## config.mk

```make
export PLATFORM = asap7
export DESIGN_NAME = uart_rx_param
export DESIGN_NICKNAME = d
export VERILOG_FILES = /design/src/rtl/uart_rx_pkg.sv /design/src/rtl/uart_rx_sampler.sv /design/src/rtl/uart_rx_param.sv
export SDC_FILE = /design/constraint.sdc
export NUM_CORES = 1
export LEC_CHECK = 0
export ABC_AREA = 1
export BUFFER_PORTS_ARGS = -buffer_cell BUFx2_ASAP7_75t_R
export CORE_UTILIZATION = 60
export CORNER = WC
export DETAILED_ROUTE_END_ITERATION = 10
export GPL_TIMING_DRIVEN = 0
export PLACE_DENSITY = 0.81
export SYNTH_ARGS = -nofsm -noshare
export SYNTH_HDL_FRONTEND = slang
export SYNTH_HIERARCHICAL = 1
export SYNTH_MINIMUM_KEEP_SIZE = 0
export SYNTH_SLANG_ARGS = --single-unit
```

## constraint.sdc

```tcl
# times in ps, capacitances in fF
create_clock -name clk -period 623 [get_ports clk]
set_input_delay 31.15 -clock clk [delete_from_list [all_inputs] [get_ports clk]]
set_output_delay 31.15 -clock clk [all_outputs]
set_load 10 [all_outputs]
```

## src/rtl/uart_rx_pkg.sv

```systemverilog
// -----------------------------------------------------------------------------
// uart_rx_pkg
// Shared definitions for the parametrised UART receiver:
//   - rx_state_e   : receive FSM states
//   - PAR_EVEN/ODD : encodings of the PAR_TYP input
//   - PRESCALE_MIN : smallest oversampling ratio honoured (smaller values are
//                    latched as this one)
//   - maj3         : 2-of-3 majority helper used by the optional sample voter
// Optional feature macro used by the receiver files: UART_RX_MAJORITY_EN.
// -----------------------------------------------------------------------------
package uart_rx_pkg;

    typedef enum logic [2:0] {
        ST_IDLE   = 3'd0,
        ST_START  = 3'd1,
        ST_DATA   = 3'd2,
        ST_PARITY = 3'd3,
        ST_STOP   = 3'd4
    } rx_state_e;

    localparam logic PAR_EVEN     = 1'b0;
    localparam logic PAR_ODD      = 1'b1;
    localparam int   PRESCALE_MIN = 4;

    function automatic logic maj3(input logic a, input logic b, input logic c);
        return (a & b) | (a & c) | (b & c);
    endfunction

endpackage

```

## src/rtl/uart_rx_sampler.sv

```systemverilog
// -----------------------------------------------------------------------------
// uart_rx_sampler
// Per-bit edge counter and sample-point generator for uart_rx_param.
// The counter runs 0..prescale-1 for every bit while 'run' is high and is
// forced to 0 by 'start' (start edge seen in IDLE). The sample point is
// S = prescale/2.
// Build option UART_RX_MAJORITY_EN: bit_val is the 2-of-3 vote of the line at
// S-1, S and S+1; otherwise it is the single sample at S. The strobe timing is
// the same in both builds.
// Ports:
//   clk, rst_n          clock, async active-low reset
//   start               clear counter (first cycle of a frame follows)
//   run                 FSM is inside a frame
//   prescale            latched clk cycles per bit (>= 4)
//   rx_late / rx_early  line one cycle before / after rx_mid (majority build)
//   rx_mid              synchronised line
//   sample_stb          counter == S
//   bit_end             counter == prescale-1
//   bit_val             sampled bit value, valid with sample_stb
// -----------------------------------------------------------------------------
module uart_rx_sampler
    import uart_rx_pkg::*;
#(
    parameter int PRESCALE_W = 6
)
(
    input  logic                  clk,
    input  logic                  rst_n,
    input  logic                  start,
    input  logic                  run,
    input  logic [PRESCALE_W-1:0] prescale,
`ifdef UART_RX_MAJORITY_EN
    input  logic                  rx_late,
    input  logic                  rx_early,
`endif
    input  logic                  rx_mid,
    output logic                  sample_stb,
    output logic                  bit_end,
    output logic                  bit_val
);

    localparam logic [PRESCALE_W-1:0] CNT_ZERO = {PRESCALE_W{1'b0}};
    localparam logic [PRESCALE_W-1:0] CNT_ONE  = {{(PRESCALE_W-1){1'b0}}, 1'b1};

    logic [PRESCALE_W-1:0] cnt_r;
    logic [PRESCALE_W-1:0] mid_s;
    logic [PRESCALE_W-1:0] last_s;

    // Sample point and last count of the current bit.
    always_comb begin
        mid_s  = {1'b0, prescale[PRESCALE_W-1:1]};
        last_s = prescale - CNT_ONE;
    end

    // Edge counter: restarts on the start edge, wraps at the end of every bit.
    always_ff @(posedge clk or negedge rst_n) begin
        if (!rst_n) begin
            cnt_r <= CNT_ZERO;
        end else if (start) begin
            cnt_r <= CNT_ZERO;
        end else if (!run) begin
            cnt_r <= CNT_ZERO;
        end else if (cnt_r == last_s) begin
            cnt_r <= CNT_ZERO;
        end else begin
            cnt_r <= cnt_r + CNT_ONE;
        end
    end

    // Strobes and bit decision. In the majority build rx_early already holds
    // the value rx_mid will show one cycle later, so the vote over S-1..S+1 is
    // available at S without moving the strobe.
    always_comb begin
        sample_stb = run && (cnt_r == mid_s);
        bit_end    = run && (cnt_r == last_s);
`ifdef UART_RX_MAJORITY_EN
        bit_val    = maj3(rx_late, rx_mid, rx_early);
`else
        bit_val    = rx_mid;
`endif
    end

endmodule

```

## src/rtl/uart_rx_param.sv

```systemverilog
// -----------------------------------------------------------------------------
// uart_rx_param
// Parametrised UART receiver: DATA_W data bits (5..9, LSB first), optional
// even/odd parity, one or two stop bits, valid/ready output with overrun
// detection. Frame settings are latched at the start edge.
// Build option UART_RX_MAJORITY_EN enables 3-sample majority voting per bit.
// Ports:
//   clk, rst                 clock, async active-low reset
//   RX_IN                    serial line (idle high, asynchronous)
//   PAR_EN, PAR_TYP, STOP2   frame format (PAR_TYP 0 even / 1 odd)
//   Prescale                 clk cycles per bit (values below 4 act as 4)
//   data_ready               consumer accepts P_DATA
//   P_DATA, data_valid       received word and its valid flag
//   par_error, stop_error    one-cycle pulses for a discarded bad frame
//   overrun_error            one-cycle pulse when a good frame is dropped
//   busy                     receiver is inside a frame
// -----------------------------------------------------------------------------
module uart_rx_param
    import uart_rx_pkg::*;
#(
    parameter int DATA_W     = 8,
    parameter int PRESCALE_W = 6
)
(
    input  logic                  clk,
    input  logic                  rst,
    input  logic                  RX_IN,
    input  logic                  PAR_EN,
    input  logic                  PAR_TYP,
    input  logic                  STOP2,
    input  logic [PRESCALE_W-1:0] Prescale,
    input  logic                  data_ready,
    output logic [DATA_W-1:0]     P_DATA,
    output logic                  data_valid,
    output logic                  par_error,
    output logic                  stop_error,
    output logic                  overrun_error,
    output logic                  busy
);

    localparam logic [PRESCALE_W-1:0] PRESCALE_MIN_V = PRESCALE_W'(PRESCALE_MIN);
    localparam logic [3:0]            BIT_LAST       = 4'(DATA_W - 1);
    localparam logic [3:0]            BIT_ONE        = 4'd1;

    // Line synchroniser; rx_prev_r is one cycle older for edge detection.
    logic rx_meta_r, rx_sync_r, rx_prev_r;

    rx_state_e             state_r, state_s;
    logic [3:0]            bit_cnt_r, bit_cnt_s;
    logic [DATA_W-1:0]     shift_r, shift_s;
    logic                  par_bad_r, par_bad_s;
    logic                  stop_bad_r, stop_bad_s;

    logic                  par_en_r, par_typ_r, stop2_r;
    logic [PRESCALE_W-1:0] prescale_r;

    logic start_edge_s, sample_stb_s, bit_end_s, bit_val_s;
    logic frame_done_s, frame_err_s, load_s, drop_s, xfer_s, valid_s;

    logic [DATA_W-1:0] p_data_r;
    logic data_valid_r, par_error_r, stop_error_r, overrun_error_r, busy_r;

    // Two-flop synchroniser plus edge-detect history, reset to idle level.
    always_ff @(posedge clk or negedge rst) begin
        if (!rst) begin
            rx_meta_r <= 1'b1;
            rx_sync_r <= 1'b1;
            rx_prev_r <= 1'b1;
        end else begin
            rx_meta_r <= RX_IN;
            rx_sync_r <= rx_meta_r;
            rx_prev_r <= rx_sync_r;
        end
    end

    // Start edge detection: only meaningful while idle.
    always_comb begin
        start_edge_s = (state_r == ST_IDLE) && rx_prev_r && !rx_sync_r;
    end

    // Frame settings captured at the start edge, held for the whole frame.
    always_ff @(posedge clk or negedge rst) begin
        if (!rst) begin
            par_en_r   <= 1'b0;
            par_typ_r  <= 1'b0;
            stop2_r    <= 1'b0;
            prescale_r <= PRESCALE_MIN_V;
        end else if (start_edge_s) begin
            par_en_r   <= PAR_EN;
            par_typ_r  <= PAR_TYP;
            stop2_r    <= STOP2;
            prescale_r <= (Prescale < PRESCALE_MIN_V) ? PRESCALE_MIN_V : Prescale;
        end else begin
            par_en_r   <= par_en_r;
            par_typ_r  <= par_typ_r;
            stop2_r    <= stop2_r;
            prescale_r <= prescale_r;
        end
    end

    uart_rx_sampler #(
        .PRESCALE_W (PRESCALE_W)
    ) u_sampler (
        .clk        (clk),
        .rst_n      (rst),
        .start      (start_edge_s),
        .run        (state_r != ST_IDLE),
        .prescale   (prescale_r),
`ifdef UART_RX_MAJORITY_EN
        .rx_late    (rx_prev_r),
        .rx_early   (rx_meta_r),
`endif
        .rx_mid     (rx_sync_r),
        .sample_stb (sample_stb_s),
        .bit_end    (bit_end_s),
        .bit_val    (bit_val_s)
    );

    // FSM state, bit counter, shift register and error accumulators.
    always_ff @(posedge clk or negedge rst) begin
        if (!rst) begin
            state_r    <= ST_IDLE;
            bit_cnt_r  <= 4'd0;
            shift_r    <= {DATA_W{1'b0}};
            par_bad_r  <= 1'b0;
            stop_bad_r <= 1'b0;
        end else begin
            state_r    <= state_s;
            bit_cnt_r  <= bit_cnt_s;
            shift_r    <= shift_s;
            par_bad_r  <= par_bad_s;
            stop_bad_r <= stop_bad_s;
        end
    end

    // FSM next state. Bit transitions happen at bit_end; decisions at the
    // sample strobe. The frame completes at the sample point of the last
    // stop bit so the line can start the next frame right away.
    always_comb begin
        state_s      = state_r;
        bit_cnt_s    = bit_cnt_r;
        shift_s      = shift_r;
        par_bad_s    = par_bad_r;
        stop_bad_s   = stop_bad_r;
        frame_done_s = 1'b0;
        case (state_r)
            ST_IDLE: begin
                if (start_edge_s) begin
                    state_s    = ST_START;
                    bit_cnt_s  = 4'd0;
                    par_bad_s  = 1'b0;
                    stop_bad_s = 1'b0;
                end else begin
                    state_s    = ST_IDLE;
                end
            end
            ST_START: begin
                if (sample_stb_s && bit_val_s) begin
                    state_s = ST_IDLE;          // false start, silently dropped
                end else if (bit_end_s) begin
                    state_s   = ST_DATA;
                    bit_cnt_s = 4'd0;
                end else begin
                    state_s = ST_START;
                end
            end
            ST_DATA: begin
                if (sample_stb_s) begin
                    shift_s = {bit_val_s, shift_r[DATA_W-1:1]};
                end else begin
                    shift_s = shift_r;
                end
                if (bit_end_s && (bit_cnt_r == BIT_LAST)) begin
                    state_s   = par_en_r ? ST_PARITY : ST_STOP;
                    bit_cnt_s = 4'd0;
                end else if (bit_end_s) begin
                    bit_cnt_s = bit_cnt_r + BIT_ONE;
                end else begin
                    bit_cnt_s = bit_cnt_r;
                end
            end
            ST_PARITY: begin
                if (sample_stb_s) begin
                    // Expected bit is ^data for even, its inverse for odd.
                    par_bad_s = bit_val_s ^ (^shift_r) ^ (par_typ_r == PAR_ODD);
                end else begin
                    par_bad_s = par_bad_r;
                end
                if (bit_end_s) begin
                    state_s   = ST_STOP;
                    bit_cnt_s = 4'd0;
                end else begin
                    state_s   = ST_PARITY;
                end
            end
            ST_STOP: begin
                if (sample_stb_s) begin
                    stop_bad_s = stop_bad_r | ~bit_val_s;
                    if (bit_cnt_r == (stop2_r ? 4'd1 : 4'd0)) begin
                        frame_done_s = 1'b1;
                        state_s      = ST_IDLE;
                    end else begin
                        state_s      = ST_STOP;
                    end
                end else if (bit_end_s) begin
                    bit_cnt_s = bit_cnt_r + BIT_ONE;
                end else begin
                    bit_cnt_s = bit_cnt_r;
                end
            end
            default: begin
                state_s = ST_IDLE;
            end
        endcase
    end

    // Output-stage decisions: a new load beats a same-cycle transfer clear.
    always_comb begin
        frame_err_s = par_bad_r | stop_bad_s;
        xfer_s      = data_valid_r && data_ready;
        load_s      = frame_done_s && !frame_err_s && (!data_valid_r || data_ready);
        drop_s      = frame_done_s && !frame_err_s && data_valid_r && !data_ready;
        if (load_s) begin
            valid_s = 1'b1;
        end else if (xfer_s) begin
            valid_s = 1'b0;
        end else begin
            valid_s = data_valid_r;
        end
    end

    // Registered outputs; error flags are single-cycle pulses.
    always_ff @(posedge clk or negedge rst) begin
        if (!rst) begin
            p_data_r        <= {DATA_W{1'b0}};
            data_valid_r    <= 1'b0;
            par_error_r     <= 1'b0;
            stop_error_r    <= 1'b0;
            overrun_error_r <= 1'b0;
            busy_r          <= 1'b0;
        end else begin
            p_data_r        <= load_s ? shift_r : p_data_r;
            data_valid_r    <= valid_s;
            par_error_r     <= frame_done_s && par_bad_r;
            stop_error_r    <= frame_done_s && stop_bad_s;
            overrun_error_r <= drop_s;
            busy_r          <= (state_s != ST_IDLE);
        end
    end

    assign P_DATA        = p_data_r;
    assign data_valid    = data_valid_r;
    assign par_error     = par_error_r;
    assign stop_error    = stop_error_r;
    assign overrun_error = overrun_error_r;
    assign busy          = busy_r;

endmodule

```

==> results of run 1 <==
[power groups by stage]
stage               combinational [uW]  sequential [uW]  clock [uW]
finish                             143             76.4        29.7
global route                       151             77.2        32.1
CTS                                140             76.6        30.4
detailed placement                 137             78.1           0
global placement                   135             77.9           0
floorplan                          124             76.8           0
[through the flow]
| stage | setup TNS [ps] | setup slack (ps) | std cells | hold WS (ps) | power (uW) |
|---|---|---|---|---|---|
| final | 0 | 20.34 | 497 | 2.153 | 249.3 |
| after global routing | -5.969 | -5.969 | 497 | 0.7289 | 260.3 |
| after CTS | 0 | 7.174 | 490 | 0.9182 | 247.3 |
| after detailed placement | 0 | 4.794 | 463 | 38.09 | 215.5 |
| after global placement | 0 | 8.426 | 461 | 37.95 | 213.3 |
| after floorplan | 0 | 39.59 | 374 | -11.69 | 200.8 |
[state kept, by name (all words and copies together), names as in the netlist, 3 cells and up]
signal / count
u_sampler/cnt_r: 6
bit_cnt_r: 4
prescale_r: 6
shift_r: 8
state_r: 3
P_DATA: 8
[area by class of cell]
cell class | count | share of cell area (%)
Clock buffer | 5 | 0.6891
Buffer | 7 | 1.240
Inverter | 68 | 5.899
Tap cell | 62 | 3.418
Clock inverter | 2 | 0.2756
Sequential cell | 48 | 34.40
Multi-Input combinational cell | 203 | 42.12
Tie cell | 48 | 3.969
Timing Repair Buffer | 54 | 7.993
[Yosys cell counts (2+ instances only)]
library cell,n
AO22x1_ASAP7_75t_R,3
NAND2x1_ASAP7_75t_R,30
TIEHIx1_ASAP7_75t_R,2
OR3x1_ASAP7_75t_R,6
NOR2x1_ASAP7_75t_R,31
OAI21x1_ASAP7_75t_R,23
INVx1_ASAP7_75t_R,63
AND4x1_ASAP7_75t_R,3
INVx2_ASAP7_75t_R,3
AND3x1_ASAP7_75t_R,7
NAND3x1_ASAP7_75t_R,13
AOI21x1_ASAP7_75t_R,19
XOR2x2_ASAP7_75t_R,11
DFFASRHQNx1_ASAP7_75t_R,48
XNOR2x2_ASAP7_75t_R,3
AO21x1_ASAP7_75t_R,21
XOR2x1_ASAP7_75t_R,2
NOR2x2_ASAP7_75t_R,9
OR2x2_ASAP7_75t_R,3
AND2x2_ASAP7_75t_R,9
BUFx2_ASAP7_75t_R,3
OA21x2_ASAP7_75t_R,3
BUFx3_ASAP7_75t_R,2
[final timing paths]
kind,from,endpoint,slack [ps]
hold reg to reg,rx_meta_r,rx_sync_r,68
min in group asynchronous,rst,rx_meta_r,10
max in group asynchronous,rst,rx_prev_r,524
hold / removal,data_ready,P_DATA[0],2
setup / recovery,state_r[0],P_DATA[4],20
setup reg to reg,state_r[0],P_DATA[4],20
[logic make-up (layout without fill, tap and decap cells)]
group,after synthesis,after routing
compound gates,72,72
xor+xnor,16,16
buf+inv,75,136
flops,48,48
other cells,2,48
simple gates,115,115
[metal layers]
metal  vias to the layer above  global-route usage, %
M7                           -                      0
M3                         138                  18.62
M6                           0                      0
M4                          21                  1.996
M1                        1181                      -
M2                        1580                  17.68
M5                           0                  2.001
[worst max-delay path: stages (launching register included)]
cell and delay, ps:
DFFASRHQNx1_ASAP7_75t_R 127, NAND2x2_ASAP7_75t_R 38, NOR2x2_ASAP7_75t_R 27, INVx4_ASAP7_75t_R 18, OA211x2_ASAP7_75t_R 40, AND4x1_ASAP7_75t_R 47
BUFx2_ASAP7_75t_R 52, NAND2x1_ASAP7_75t_R 23, NOR2x1_ASAP7_75t_R 24, NAND2x1_ASAP7_75t_R 24, NOR2x1_ASAP7_75t_R 25, NAND2x1_ASAP7_75t_R 24
NOR2x2_ASAP7_75t_R 51, NAND3x1_ASAP7_75t_R 26, NAND2x1_ASAP7_75t_R 21
[what timing repair did]
action	in CTS	in global routing
endpoints found under the hold margin	22	0
hold buffers	20	0
setup endpoints to repair	1	11
setup buffers	0	7
pin swaps	0	4
resized for setup	2	1
==> flow_summary.rst, run 1 <==
.. list-table::
   :header-rows: 1

   * - Metric
     - Value
   * - Run status
     - finished, final reports clean
   * - Final Slew Violations
     - 0
   * - Endpoints failing setup
     - 0
   * - Instance area at placement
     - between 50 and 60 um2
   * - Critical path endpoint category
     - flop
   * - Share of synthesized registers carrying an async set or reset
     - 100.0%
   * - Fill cell total of the finished layout
     - about 370
   * - Total I/O pin count
     - 26
   * - Critical path type
     - flop to flop
   * - Total Nets Final
     - roughly 450
   * - Setup skew after layout
     - approximately 10 ps
   * - Number of clock sinks
     - 48
   * - TritonCTS Buffers
     - 5
   * - Final routed wirelength across all metal layers
     - 720 um
   * - Post-layout util
     - 74.07%
   * - Number of DRC violations after detailed-routing iteration 0
     - 57
   * - Min Tclk post-route
     - about 600 ps
   * - Comb pwr share
     - a little under three fifths
   * - Cell area after synthesis
     - roughly 44 um2
   * - Relative slew slack
     - between 40% and 50%
   * - Number of distinct library cells after synthesis
     - 34
   * - Wire length on M4
     - between 50 and 60 um
   * - Initial core utilization
     - about three fifths
   * - Slew at the pin with the worst max-slew slack
     - around 180 ps
   * - Final Hold Fails
     - 0
   * - Die width
     - about 11 um
   * - WHS Path Cells
     - 4
   * - Most common cell after layout, fill and taps aside
     - INVx1_ASAP7_75t_R
   * - Combined area of the multi-input logic cells
     - ~22 um2
   * - Final standard cell area without fillers
     - between 50 and 60 um2
   * - Final worst-path cycle share
     - between 90% and 100%
   * - Sequential group share of total power
     - about 31%
   * - Routed vias/inst
     - around 5.9
   * - Via count of the first global-routing pass
     - around 2800
   * - Ant diodes
     - 0
   * - Highest ir drop seen on vdd
     - roughly 0.0016 V
   * - Path category of the worst min-delay check
     - primary input to flop
   * - TritonCTS clock tree
     - done
   * - Floorplan core area
     - between 70 and 80 um2
   * - Clock insertion delay at the later pin of the skew report
     - around 84 ps
   * - Die outline area
     - approximately 110 um2
   * - Router iterations before antenna repair
     - 4
   * - Adder and majority cell fraction of the synthesized area
     - 0%
   * - Layout Area Growth over Synthesis
     - 19.54%
   * - Number of instances in the synthesized netlist
     - roughly 330
   * - Internal power
     - about 130 uW
   * - M2 wire length
     - approximately 260 um
   * - Global-route wire length before repair
     - ~1.2 mm
   * - Highest-count cells in the layout ignoring fill and taps
     - INVx1_ASAP7_75t_R, BUFx2_ASAP7_75t_R, DFFASRHQNx1_ASAP7_75t_R, TIEHIx1_ASAP7_75t_R
   * - Xor/xnor cell area share of the yosys netlist
     - a little under 6%
   * - Clock Pin Slew Worst Setup and Hold Paths
     - between 60 and 70 ps
   * - Clock power frac
     - 11.9%
   * - Main combinational cell family by area after synthesis
     - simple AND/OR/NAND/NOR gates
   * - Sequential cell area fraction in the yosys report
     - 41.12%
   * - H-tree level count
     - 2
   * - Worst EP arrival
     - 658 ps
   * - Fraction of the mapped netlist area in compound gates
     - about 18%
   * - Leakage
     - 0.5208 uW
   * - Half-perimeter wire length after placement
     - between 500 and 600 um
   * - Number of buffers inserted by port buffering
     - 25
   * - Post-detailed-route count of antenna-violating nets
     - 0
   * - Top Layer Used
     - M5
   * - Max FO, Critical Path
     - 8
   * - Post-synth top flop
     - DFFASRHQNx1_ASAP7_75t_R
   * - Sort of element at the start of the critical path
     - flop
   * - Cell at the root of the clock tree
     - BUFx2_ASAP7_75t_R
   * - M3 routed wirelength
     - ~390 um
   * - Required time of the worst setup path
     - 678 ps
   * - Global-route usage over all layers
     - under 10%
   * - Maximum number of pins on one net before global-route repair
     - 20
   * - Footprint of the flip-flops and latches
     - 18.20 um2
   * - Fraction of synthesized cell area taken by the top area cell type
     - about 40%
   * - Number of placement rows
     - 31
   * - Power density of the placed cells
     - ~4700 nW/um2
   * - Die Height
     - between 10 and 15 um
   * - Post-route DRC
     - 0
   * - Synth top area cells
     - DFFASRHQNx1_ASAP7_75t_R, INVx1_ASAP7_75t_R, NOR2x1_ASAP7_75t_R
   * - Area leader, netlist
     - DFFASRHQNx1_ASAP7_75t_R
   * - Area fraction in and, or, nand and nor cells after synthesis
     - between 20% and 30%
   * - Peak clock frequency supported by timing
     - ~1700 MHz
   * - Number of flip-flops and latches in the synthesized netlist
     - 48
   * - Synth warnings
     - 33
   * - Setup repair after global routing missed its margin
     - yes
   * - Total vias in the final route
     - ~2900
   * - Net switching power
     - roughly 120 uW
   * - Maximum capacitance violations
     - 0
   * - Global-route congestion overflow total
     - 0
   * - Global placer's final weighted congestion
     - about 0.54
   * - Switching share of power
     - between 40% and 50%
   * - Share of final-layout standard cells stronger than drive strength 1
     - between 20 and 30%
   * - Detail-routed net length per standard cell
     - around 1.4 um
   * - R2r worst-path depth
     - 14
   * - Average footprint of a synthesized cell
     - ~0.13 um2
   * - Maximum buffer depth of the clock tree
     - 2
Note: power is estimated with default switching activity, not from simulation.
==> inputs of run 2 (changes only) <==
- ABC_AREA: 1 -> default
- PLACE_DENSITY: 0.81 -> 0.82
==> run 2 against run 1 <==
Compared with the run above:
- via count fell by 0.99%
- global-route usage rose by 0.76 points
- the run now ends with setup timing unresolved
- worst setup slack got worse by 25 ps
- count of clock-buffer cells in the layout rose by 1
==> flow_summary.rst, run 2 <==
.. list-table::
   :header-rows: 1

   * - Metric
     - Value
   * - Number of flip-flops and latches in the synthesized netlist
     - 48 (unchanged)
   * - Fill cell total of the finished layout
     - 335 (was 365)
   * - Maximum number of pins on one net before global-route repair
     - 20 (unchanged)
   * - Most common cell after layout, fill and taps aside
     - BUFx2_ASAP7_75t_R (was INVx1_ASAP7_75t_R)
   * - Sequential group share of total power
     - 33.5% (was 30.6%)
   * - Area leader, netlist
     - DFFASRHQNx1_ASAP7_75t_R (unchanged)
   * - Min Tclk post-route
     - 627.8 ps (was 602.7 ps)
   * - Router iterations before antenna repair
     - 4 (unchanged)
   * - Pre-CTS setup slack
     - -45.46 ps (was 4.794 ps)
   * - R2r worst-path depth
     - 12 (was 14)
   * - H-tree level count
     - 2 (unchanged)
   * - Floorplan core area
     - 66.48 um2 (was 71.41 um2)
   * - Cell at the root of the clock tree
     - BUFx2_ASAP7_75t_R (unchanged)
   * - Die Height
     - 10.24 um (was 10.59 um)
   * - Number of clock sinks
     - 48 (unchanged)
   * - Final worst-path cycle share
     - 100.8% (was 96.74%)
   * - M3 routed wirelength
     - 379 um (was 386 um)
   * - Post-route DRC
     - 0 (unchanged)
   * - Crit-path slowest cell
     - DFFASRHQNx1_ASAP7_75t_R (unchanged)
   * - Initial core utilization
     - 61.29% (was 61.96%)
   * - Sequential cell area fraction in the yosys report
     - 44.65% (was 41.12%)
   * - Die outline area
     - 104.9 um2 (was 112.1 um2)
   * - Highest-count cells in the layout ignoring fill and taps
     - BUFx2_ASAP7_75t_R, DFFASRHQNx1_ASAP7_75t_R, TIEHIx1_ASAP7_75t_R (was INVx1_ASAP7_75t_R, BUFx2_ASAP7_75t_R, DFFASRHQNx1_ASAP7_75t_R, TIEHIx1_ASAP7_75t_R)
   * - Post-synth top flop
     - DFFASRHQNx1_ASAP7_75t_R (unchanged)
   * - Synth warnings
     - 33 (unchanged)
   * - Post-route worst setup slack
     - -4.770 ps (was 20.34 ps)
   * - WHS Path Cells
     - 4 (unchanged)
   * - Xor/xnor cell area share of the yosys netlist
     - 9.052% (was 5.865%)
   * - Critical path type
     - flop to flop (unchanged)
   * - Peak clock frequency supported by timing
     - 1593 MHz (was 1659 MHz)
   * - List of cells traversed by the critical path
     - INVx1 > BUFx6f > OR4x1 > OR4x1 > OA21x2 > AO21x2 > NOR2x2 > OAI21x1 > AO32x1 > AO221x2 > OR3x1 > OA211x2 (was NAND2x2 > NOR2x2 > INVx4 > OA211x2 > AND4x1 > BUFx2 > NAND2x1 > NOR2x1 > NAND2x1 > NOR2x1 > NAND2x1 > NOR2x2 > NAND3x1 > NAND2x1)
   * - Number of DRC violations after detailed-routing iteration 0
     - 77 (was 57)
   * - Critical path's largest stage delay
     - 96 ps (was 127 ps)
   * - Wire length on M4
     - 68 um (was 55 um)
   * - Total vias in the final route
     - 2891 (was 2920)
   * - TritonCTS Buffers
     - 5 (unchanged)
   * - Worst Hold Endpoint
     - prescale_r[1] (was P_DATA[0])
   * - Most used standard cell by instance count after synthesis
     - DFFASRHQNx1_ASAP7_75t_R (was INVx1_ASAP7_75t_R)
   * - Die width
     - 10.24 um (was 10.59 um)
   * - Family with the most delay on the worst path
     - compound AO/OA/AOI/OAI gates (was simple AND/OR/NAND/NOR gates)
   * - Half-perimeter wire length after placement
     - 526.3 um (was 556.2 um)
   * - Register-to-register setup slack
     - -5 ps (was 20 ps)
   * - Run status
     - finished with violations (was finished, final reports clean)
   * - Global-route usage over all layers
     - 9.100% (was 8.338%)
   * - Total Nets Final
     - 406 (was 448)
   * - Share of final-layout standard cells stronger than drive strength 1
     - 40.36% (was 27.13%)
   * - Post-detailed-route count of antenna-violating nets
     - 0 (unchanged)
   * - Net switching power
     - 110.3 uW (was 116.3 uW)
   * - Routed vias/inst
     - 6.368 (was 5.875)
   * - Number of instances in the synthesized netlist
     - 281 (was 328)
   * - Maximum buffer depth of the clock tree
     - 2 (unchanged)
   * - Number of placement rows
     - 30 (was 31)
   * - Global placer's final weighted congestion
     - 0.5321 (was 0.5438)
   * - Detail-routed net length per standard cell
     - 1.593 um (was 1.449 um)
   * - Cell area after synthesis
     - 40.75 um2 (was 44.25 um2)
   * - Setup TNS
     - -4.770 ps (was 0 ps)
   * - Setup repair after global routing missed its margin
     - yes (unchanged)
   * - Highest ir drop seen on vdd
     - 0.001937 V (was 0.001641 V)
   * - Worst EP arrival
     - 711 ps (was 658 ps)
   * - Setup skew after layout
     - 9.332 ps (was 10.38 ps)
   * - Fraction of synthesized cell area taken by the top area cell type
     - 44.65% (was 41.12%)
   * - Fraction of the mapped netlist area in compound gates
     - 16.28% (was 17.73%)
   * - Clock power frac
     - 11.8% (was 11.9%)
   * - Ranking of synthesized cells by instance count
     - DFFASRHQNx1_ASAP7_75t_R, INVx1_ASAP7_75t_R, AND3x1_ASAP7_75t_R, AOI21x1_ASAP7_75t_R, XNOR2x2_ASAP7_75t_R (was INVx1_ASAP7_75t_R, DFFASRHQNx1_ASAP7_75t_R, NOR2x1_ASAP7_75t_R, NAND2x1_ASAP7_75t_R, OAI21x1_ASAP7_75t_R)
   * - Clock insertion delay at the later pin of the skew report
     - 86 ps (was 84 ps)
   * - Number of buffers inserted by port buffering
     - 25 (unchanged)
   * - Global-route congestion overflow total
     - 0 (unchanged)
   * - Sum of buffers and inverters on the critical path
     - 2 (unchanged)
   * - Reg-to-Reg End
     - bit_cnt_r[1] (was P_DATA[4])
   * - Post-layout util
     - 75.55% (was 74.07%)
   * - Required time of the worst setup path
     - 707 ps (was 678 ps)
   * - Global-route wire length before repair
     - 1.199 mm (was 1.215 mm)
   * - Relative slew slack
     - 64.35% (was 45.28%)
   * - Final routed wirelength across all metal layers
     - 723 um (was 720 um)
   * - Ant diodes
     - 0 (unchanged)
   * - Endpoints failing setup
     - 1 (was 0)
   * - Layout Area Growth over Synthesis
     - 23.26% (was 19.54%)
   * - Leakage
     - 0.5525 uW (was 0.5208 uW)
   * - Path category of the worst min-delay check
     - primary input to flop (unchanged)
   * - Final Total Pwr
     - 296.7 uW (was 249.3 uW)
   * - Failing checks
     - setup timing
   * - TritonCTS clock tree
     - done (unchanged)
   * - Main combinational cell family by area after synthesis
     - simple AND/OR/NAND/NOR gates (unchanged)
   * - Max FO, Critical Path
     - 6 (was 8)
   * - Final Hold Fails
     - 0 (unchanged)
   * - Number of distinct library cells after synthesis
     - 36 (was 34)
   * - Share of synthesized registers carrying an async set or reset
     - 100.0% (unchanged)
   * - Total I/O pin count
     - 26 (unchanged)
   * - Area fraction in and, or, nand and nor cells after synthesis
     - 20.39% (was 26.62%)
   * - Synth top area cells
     - DFFASRHQNx1_ASAP7_75t_R, XNOR2x2_ASAP7_75t_R, AOI21x1_ASAP7_75t_R (was DFFASRHQNx1_ASAP7_75t_R, INVx1_ASAP7_75t_R, NOR2x1_ASAP7_75t_R)
   * - Final-layout worst hold slack
     - 7.375 ps (was 2.153 ps)
   * - Worst min-delay path startpoint
     - Prescale[1] (was data_ready)
   * - Final Slew Violations
     - 0 (unchanged)
   * - Sort of element at the start of the critical path
     - flop (unchanged)
   * - Worst R2R Start
     - prescale_r[1] (was state_r[0])
   * - Switching share of power
     - 37.16% (was 46.65%)
   * - Slew at the pin with the worst max-slew slack
     - 114.1 ps (was 175.1 ps)
   * - Critical path endpoint category
     - flop (unchanged)
   * - Maximum capacitance violations
     - 0 (unchanged)
   * - M2 wire length
     - 256 um (unchanged)
   * - Adder and majority cell fraction of the synthesized area
     - 0% (unchanged)
   * - Average footprint of a synthesized cell
     - 0.1450 um2 (was 0.1349 um2)
   * - Crit-path most repeated cell
     - OR4x1_ASAP7_75t_R (was NAND2x1_ASAP7_75t_R)
   * - Via count of the first global-routing pass
     - 2679 (was 2810)
   * - Internal power
     - 185.9 uW (was 132.5 uW)
   * - Power density of the placed cells
     - 5908 nW/um2 (was 4714 nW/um2)
   * - Comb pwr share
     - 54.6% (was 57.5%)
   * - Clock Pin Slew Worst Setup and Hold Paths
     - 66 ps (was 67 ps)
run 2: how the worst max path moves through the flow:
| stage | startpoint | endpoint | slack [ps] | depth (start not counted) |
|---|---|---|---|---|
| after floorplan | prescale_r[1] | bit_cnt_r[1] | -8 | 13 |
| after global placement | prescale_r[1] | bit_cnt_r[1] | -42 | 13 |
| after detailed placement | prescale_r[1] | bit_cnt_r[1] | -45 | 13 |
| after CTS | prescale_r[1] | bit_cnt_r[2] | -13 | 13 |
| after global routing | prescale_r[1] | bit_cnt_r[1] | -15 | 12 |
| final | prescale_r[1] | bit_cnt_r[1] | -5 | 12 |
run 2: power groups by stage:
stage	Sequential [uW]	Clock, uW	Combinational [uW]
6_report	99.5	35.1	162
5_1_grt	101	37.6	168
4_1_cts	99.4	35.7	156
3_5_place_dp	101	0	151
3_3_place_gp	101	0	148
2_1_floorplan	98.5	0	136
run 2: what timing repair did:
| action | in CTS | in global routing |
|---|---|---|
| endpoints found under the hold margin | 26 | 0 |
| setup endpoints to repair | 13 | 14 |
| pin swaps | 9 | 13 |
| setup buffers | 6 | 9 |
| hold buffers | 21 | 0 |
| resized for setup | 1 | 6 |
run 2: final cells by class:
cell class                 count  area, um2  area share, %
multi-input combinational    169      18.90          37.62
sequential                    48      18.20          36.23
timing repair buffer          63      4.986          9.927
tie                           48      2.100          4.180
inverter                      43      2.012          4.006
tap                           60      1.750          3.483
buffer                        15      1.575          3.135
clock buffer                   6     0.5395          1.074
clock inverter                 2     0.1750         0.3483
run 2: cells by family after synthesis:
group           Yosys count
other cells               2
simple gates             86
buf+inv                  62
flops                    48
xor+xnor                 23
compound gates           60
run 2: worst min-delay path: cells and delay by family:
family / cells / cell delay (ps)
AOI/OAI and AO/OA: 1 / 26
buffers and inverters: 2 / 49
and+or+nand+nor: 1 / 21
run 2: stage by stage:
stage | cell area (um2) | cells
floorplan | 42.84 | 327
global placement | 46.41 | 412
detailed placement | 46.87 | 414
CTS | 49.48 | 448
global route | 50.23 | 454
finish | 50.23 | 454
run 2: layer usage:
metal  share of wire (%)  vias up  track usage, %
M7                     0        -               0
M6                     0        0               0
M5                   2.6        0           2.669
M4                   9.4       19           2.123
M3                    52      182           19.50
M2                    35     1583           19.95
M1                     -     1107               -
==> inputs of run 3 (changes only) <==
- CORE_MARGIN: default -> 3
==> run 3 against run 2 <==
Compared with the run above:
- the flow now finishes without violations
- register-to-register slack better by 7 ps
- clock power grew 15%
- sequential cell count is the same
- final cell count shrank 1.5%
==> flow_summary.rst, run 3 (synthesized netlist as in run 2, its figures left out) <==
.. list-table::
   :header-rows: 1

   * - Metric
     - Value
   * - Most common cell after layout, fill and taps aside
     - BUFx2_ASAP7_75t_R (unchanged)
   * - Footprint of the flip-flops and latches
     - 18.20 um2 (unchanged)
   * - Share of final-layout standard cells stronger than drive strength 1
     - 40.10% (was 40.36%)
   * - Run status
     - finished, final reports clean (was finished with violations)
   * - Max FO, Critical Path
     - 6 (unchanged)
   * - Critical path endpoint category
     - flop (unchanged)
   * - Initial core utilization
     - 63.41% (was 61.29%)
   * - Global placer's final weighted congestion
     - 0.5407 (was 0.5321)
   * - Clock Pin Slew Worst Setup and Hold Paths
     - 67 ps (was 66 ps)
   * - Total I/O pin count
     - 26 (unchanged)
   * - Final worst-path cycle share
     - 99.59% (was 100.8%)
   * - Post-route DRC
     - 0 (unchanged)
   * - Final routed wirelength across all metal layers
     - 754 um (was 723 um)
   * - Setup skew after layout
     - 9.770 ps (was 9.332 ps)
   * - List of cells traversed by the critical path
     - INVx1 > OR4x1 > OR4x1 > OA21x2 > AO21x2 > NOR2x2 > OAI21x1 > AO32x1 > AO221x2 > OR3x1 > OA211x2 (was INVx1 > BUFx6f > OR4x1 > OR4x1 > OA21x2 > AO21x2 > NOR2x2 > OAI21x1 > AO32x1 > AO221x2 > OR3x1 > OA211x2)
   * - Min Tclk post-route
     - 620.4 ps (was 627.8 ps)
   * - Die Height
     - 14.24 um (was 10.24 um)
   * - Global-route usage over all layers
     - 4.703% (was 9.100%)
   * - Sort of element at the start of the critical path
     - flop (unchanged)
   * - Combined area of the multi-input logic cells
     - 18.90 um2 (unchanged)
   * - TritonCTS Buffers
     - 5 (unchanged)
   * - Number of buffers inserted by port buffering
     - 25 (unchanged)
   * - Global-route wire length before repair
     - 1.257 mm (was 1.199 mm)
   * - Endpoints failing setup
     - 0 (was 1)
   * - Fin cells
     - 447 (was 454)
   * - Slew at the pin with the worst max-slew slack
     - 116.6 ps (was 114.1 ps)
   * - Number of DRC violations after detailed-routing iteration 0
     - 56 (was 77)
   * - Total vias in the final route
     - 2851 (was 2891)
   * - Relative slew slack
     - 63.56% (was 64.35%)
   * - Wire length on M4
     - 82 um (was 68 um)
   * - M3 routed wirelength
     - 376 um (was 379 um)
   * - Floorplan core area
     - 64.27 um2 (was 66.48 um2)
   * - M2 wire length
     - 271 um (was 256 um)
   * - Worst min-delay path startpoint
     - Prescale[1] (unchanged)
   * - Total Nets Final
     - 401 (was 406)
   * - Post-detailed-route count of antenna-violating nets
     - 0 (unchanged)
   * - Setup repair after global routing missed its margin
     - yes (unchanged)
   * - Global-route congestion overflow total
     - 0 (unchanged)
   * - Maximum capacitance violations
     - 0 (unchanged)
   * - Register-to-register setup slack
     - 3 ps (was -5 ps)
   * - Leakage
     - 0.5435 uW (was 0.5525 uW)
   * - Maximum buffer depth of the clock tree
     - 2 (unchanged)
   * - Path category of the worst min-delay check
     - primary input to flop (unchanged)
   * - Clock insertion delay at the later pin of the skew report
     - 86 ps (about the same)
   * - Power density of the placed cells
     - 6004 nW/um2 (was 5908 nW/um2)
   * - Routed vias/inst
     - 6.378 (was 6.368)
   * - Half-perimeter wire length after placement
     - 580.2 um (was 526.3 um)
   * - H-tree level count
     - 2 (unchanged)
   * - Required time of the worst setup path
     - 707 ps (about the same)
   * - Worst EP arrival
     - 705 ps (was 711 ps)
   * - Peak clock frequency supported by timing
     - 1612 MHz (was 1593 MHz)
   * - Final Slew Violations
     - 0 (unchanged)
   * - Worst R2R Start
     - prescale_r[2] (was prescale_r[1])
   * - Number of clock sinks
     - 48 (unchanged)
   * - Ant diodes
     - 0 (unchanged)
   * - Via count of the first global-routing pass
     - 2696 (was 2679)
   * - Die width
     - 14.24 um (was 10.24 um)
   * - Crit-path slowest cell
     - DFFASRHQNx1_ASAP7_75t_R (unchanged)
   * - Router iterations before antenna repair
     - 2 (was 4)
   * - Die outline area
     - 202.8 um2 (was 104.9 um2)
   * - Number of placement rows
     - 29 (was 30)
   * - TritonCTS clock tree
     - done (unchanged)
   * - Maximum number of pins on one net before global-route repair
     - 20 (unchanged)
   * - Layout Area Growth over Synthesis
     - 22.33% (was 23.26%)
   * - Highest-count cells in the layout ignoring fill and taps
     - BUFx2_ASAP7_75t_R, DFFASRHQNx1_ASAP7_75t_R, TIEHIx1_ASAP7_75t_R (unchanged)
   * - Crit-path most repeated cell
     - OR4x1_ASAP7_75t_R (unchanged)
   * - Placed cell count
     - 412 (was 414)
   * - Final Total Pwr
     - 299.3 uW (was 296.7 uW)
   * - Final Hold Fails
     - 0 (unchanged)
   * - Fill cell total of the finished layout
     - 324 (was 335)
   * - Critical path's largest stage delay
     - 107 ps (was 96 ps)
   * - Sum of buffers and inverters on the critical path
     - 1 (was 2)
   * - Critical path type
     - flop to flop (unchanged)
   * - Cell at the root of the clock tree
     - BUFx2_ASAP7_75t_R (unchanged)
   * - Highest ir drop seen on vdd
     - 0.001683 V (was 0.001937 V)
   * - Launching element of the worst setup path
     - prescale_r[2] (was prescale_r[1])
   * - Detail-routed net length per standard cell
     - 1.687 um (was 1.593 um)
   * - Family with the most delay on the worst path
     - compound AO/OA/AOI/OAI gates (unchanged)
run 3: changes by cell type in the layout (fill, tap and decap cells not counted), sizes merged:
cell | previous run | this run
INV | 45 | 44
BUF | 84 | 80
run 3: layout make-up:
type,count,area share [%]
plain buffers,13,2.574
clock buffers,7,1.492
clock inverters,1,0.2340
inverters,43,4.124
multi-input cells,169,37.91
flip-flops and latches,48,36.50
well taps,58,3.393
tie cells,48,4.212
repair buffers,60,9.564
run 3: worst reg2reg max path, stage by stage (launching register included):
cell and delay [ps]:
DFFASRHQNx1_ASAP7_75t_R 107, INVx1_ASAP7_75t_R 35, OR4x1_ASAP7_75t_R 69, OR4x1_ASAP7_75t_R 62, OA21x2_ASAP7_75t_R 29, AO21x2_ASAP7_75t_R 43
NOR2x2_ASAP7_75t_R 30, OAI21x1_ASAP7_75t_R 18, AO32x1_ASAP7_75t_R 45, AO221x2_ASAP7_75t_R 74, OR3x1_ASAP7_75t_R 53, OA211x2_ASAP7_75t_R 56
run 3: through the flow:
stage / worst slack, ps / TNS, ps / utilization [%] / cell area, um2 / hold WS (ps)
finish: 2.574 / 0 / 77.56 / 49.85 / 6.593
CTS: -2.099 / -2.099 / 76.70 / 49.30 / 1.521
global placement: -41.96 / -151.0 / 72.12 / 46.35 / 38.18
global route: -8.017 / -14.28 / 77.56 / 49.85 / 1.355
floorplan: -8.235 / -15.13 / - / 42.84 / -11.69
detailed placement: -45.49 / -171.8 / 72.84 / 46.82 / 38.57
run 3: power breakdown:
part / leakage (uW) / switching, uW / internal [uW]
logic: 0.421 / 69.8 / 89.6
registers: 0.108 / 17.4 / 81.7
clock network: 0.0144 / 23.2 / 17.0
total: 0.543 / 110 / 188
run 3: path summary, 6_finish.rpt:
kind / end / cells past startpoint
max: bit_cnt_r[1] / 11
min: prescale_r[1] / 4
max reg2reg: bit_cnt_r[1] / 11
min reg2reg: rx_sync_r / 1
max in group asynchronous: rx_meta_r / 6
min in group asynchronous: P_DATA[5] / 5
run 3: timing repair:
action	in CTS	in global routing
endpoints found under the hold margin	26	1
gates resized for setup	7	3
endpoints found under the setup margin	8	13
setup buffers	4	8
pin swaps	12	12
cloned	0	0
hold buffers	20	1
run 3: per-layer routing:
layer	GRT usage [%]	part of all wire, %	vias up
M7	0	0	-
M6	0	0	0
M5	1.085	2.9	0
M4	1.403	11	28
M3	9.661	50	186
M2	10.57	36	1540
M1	-	-	1097
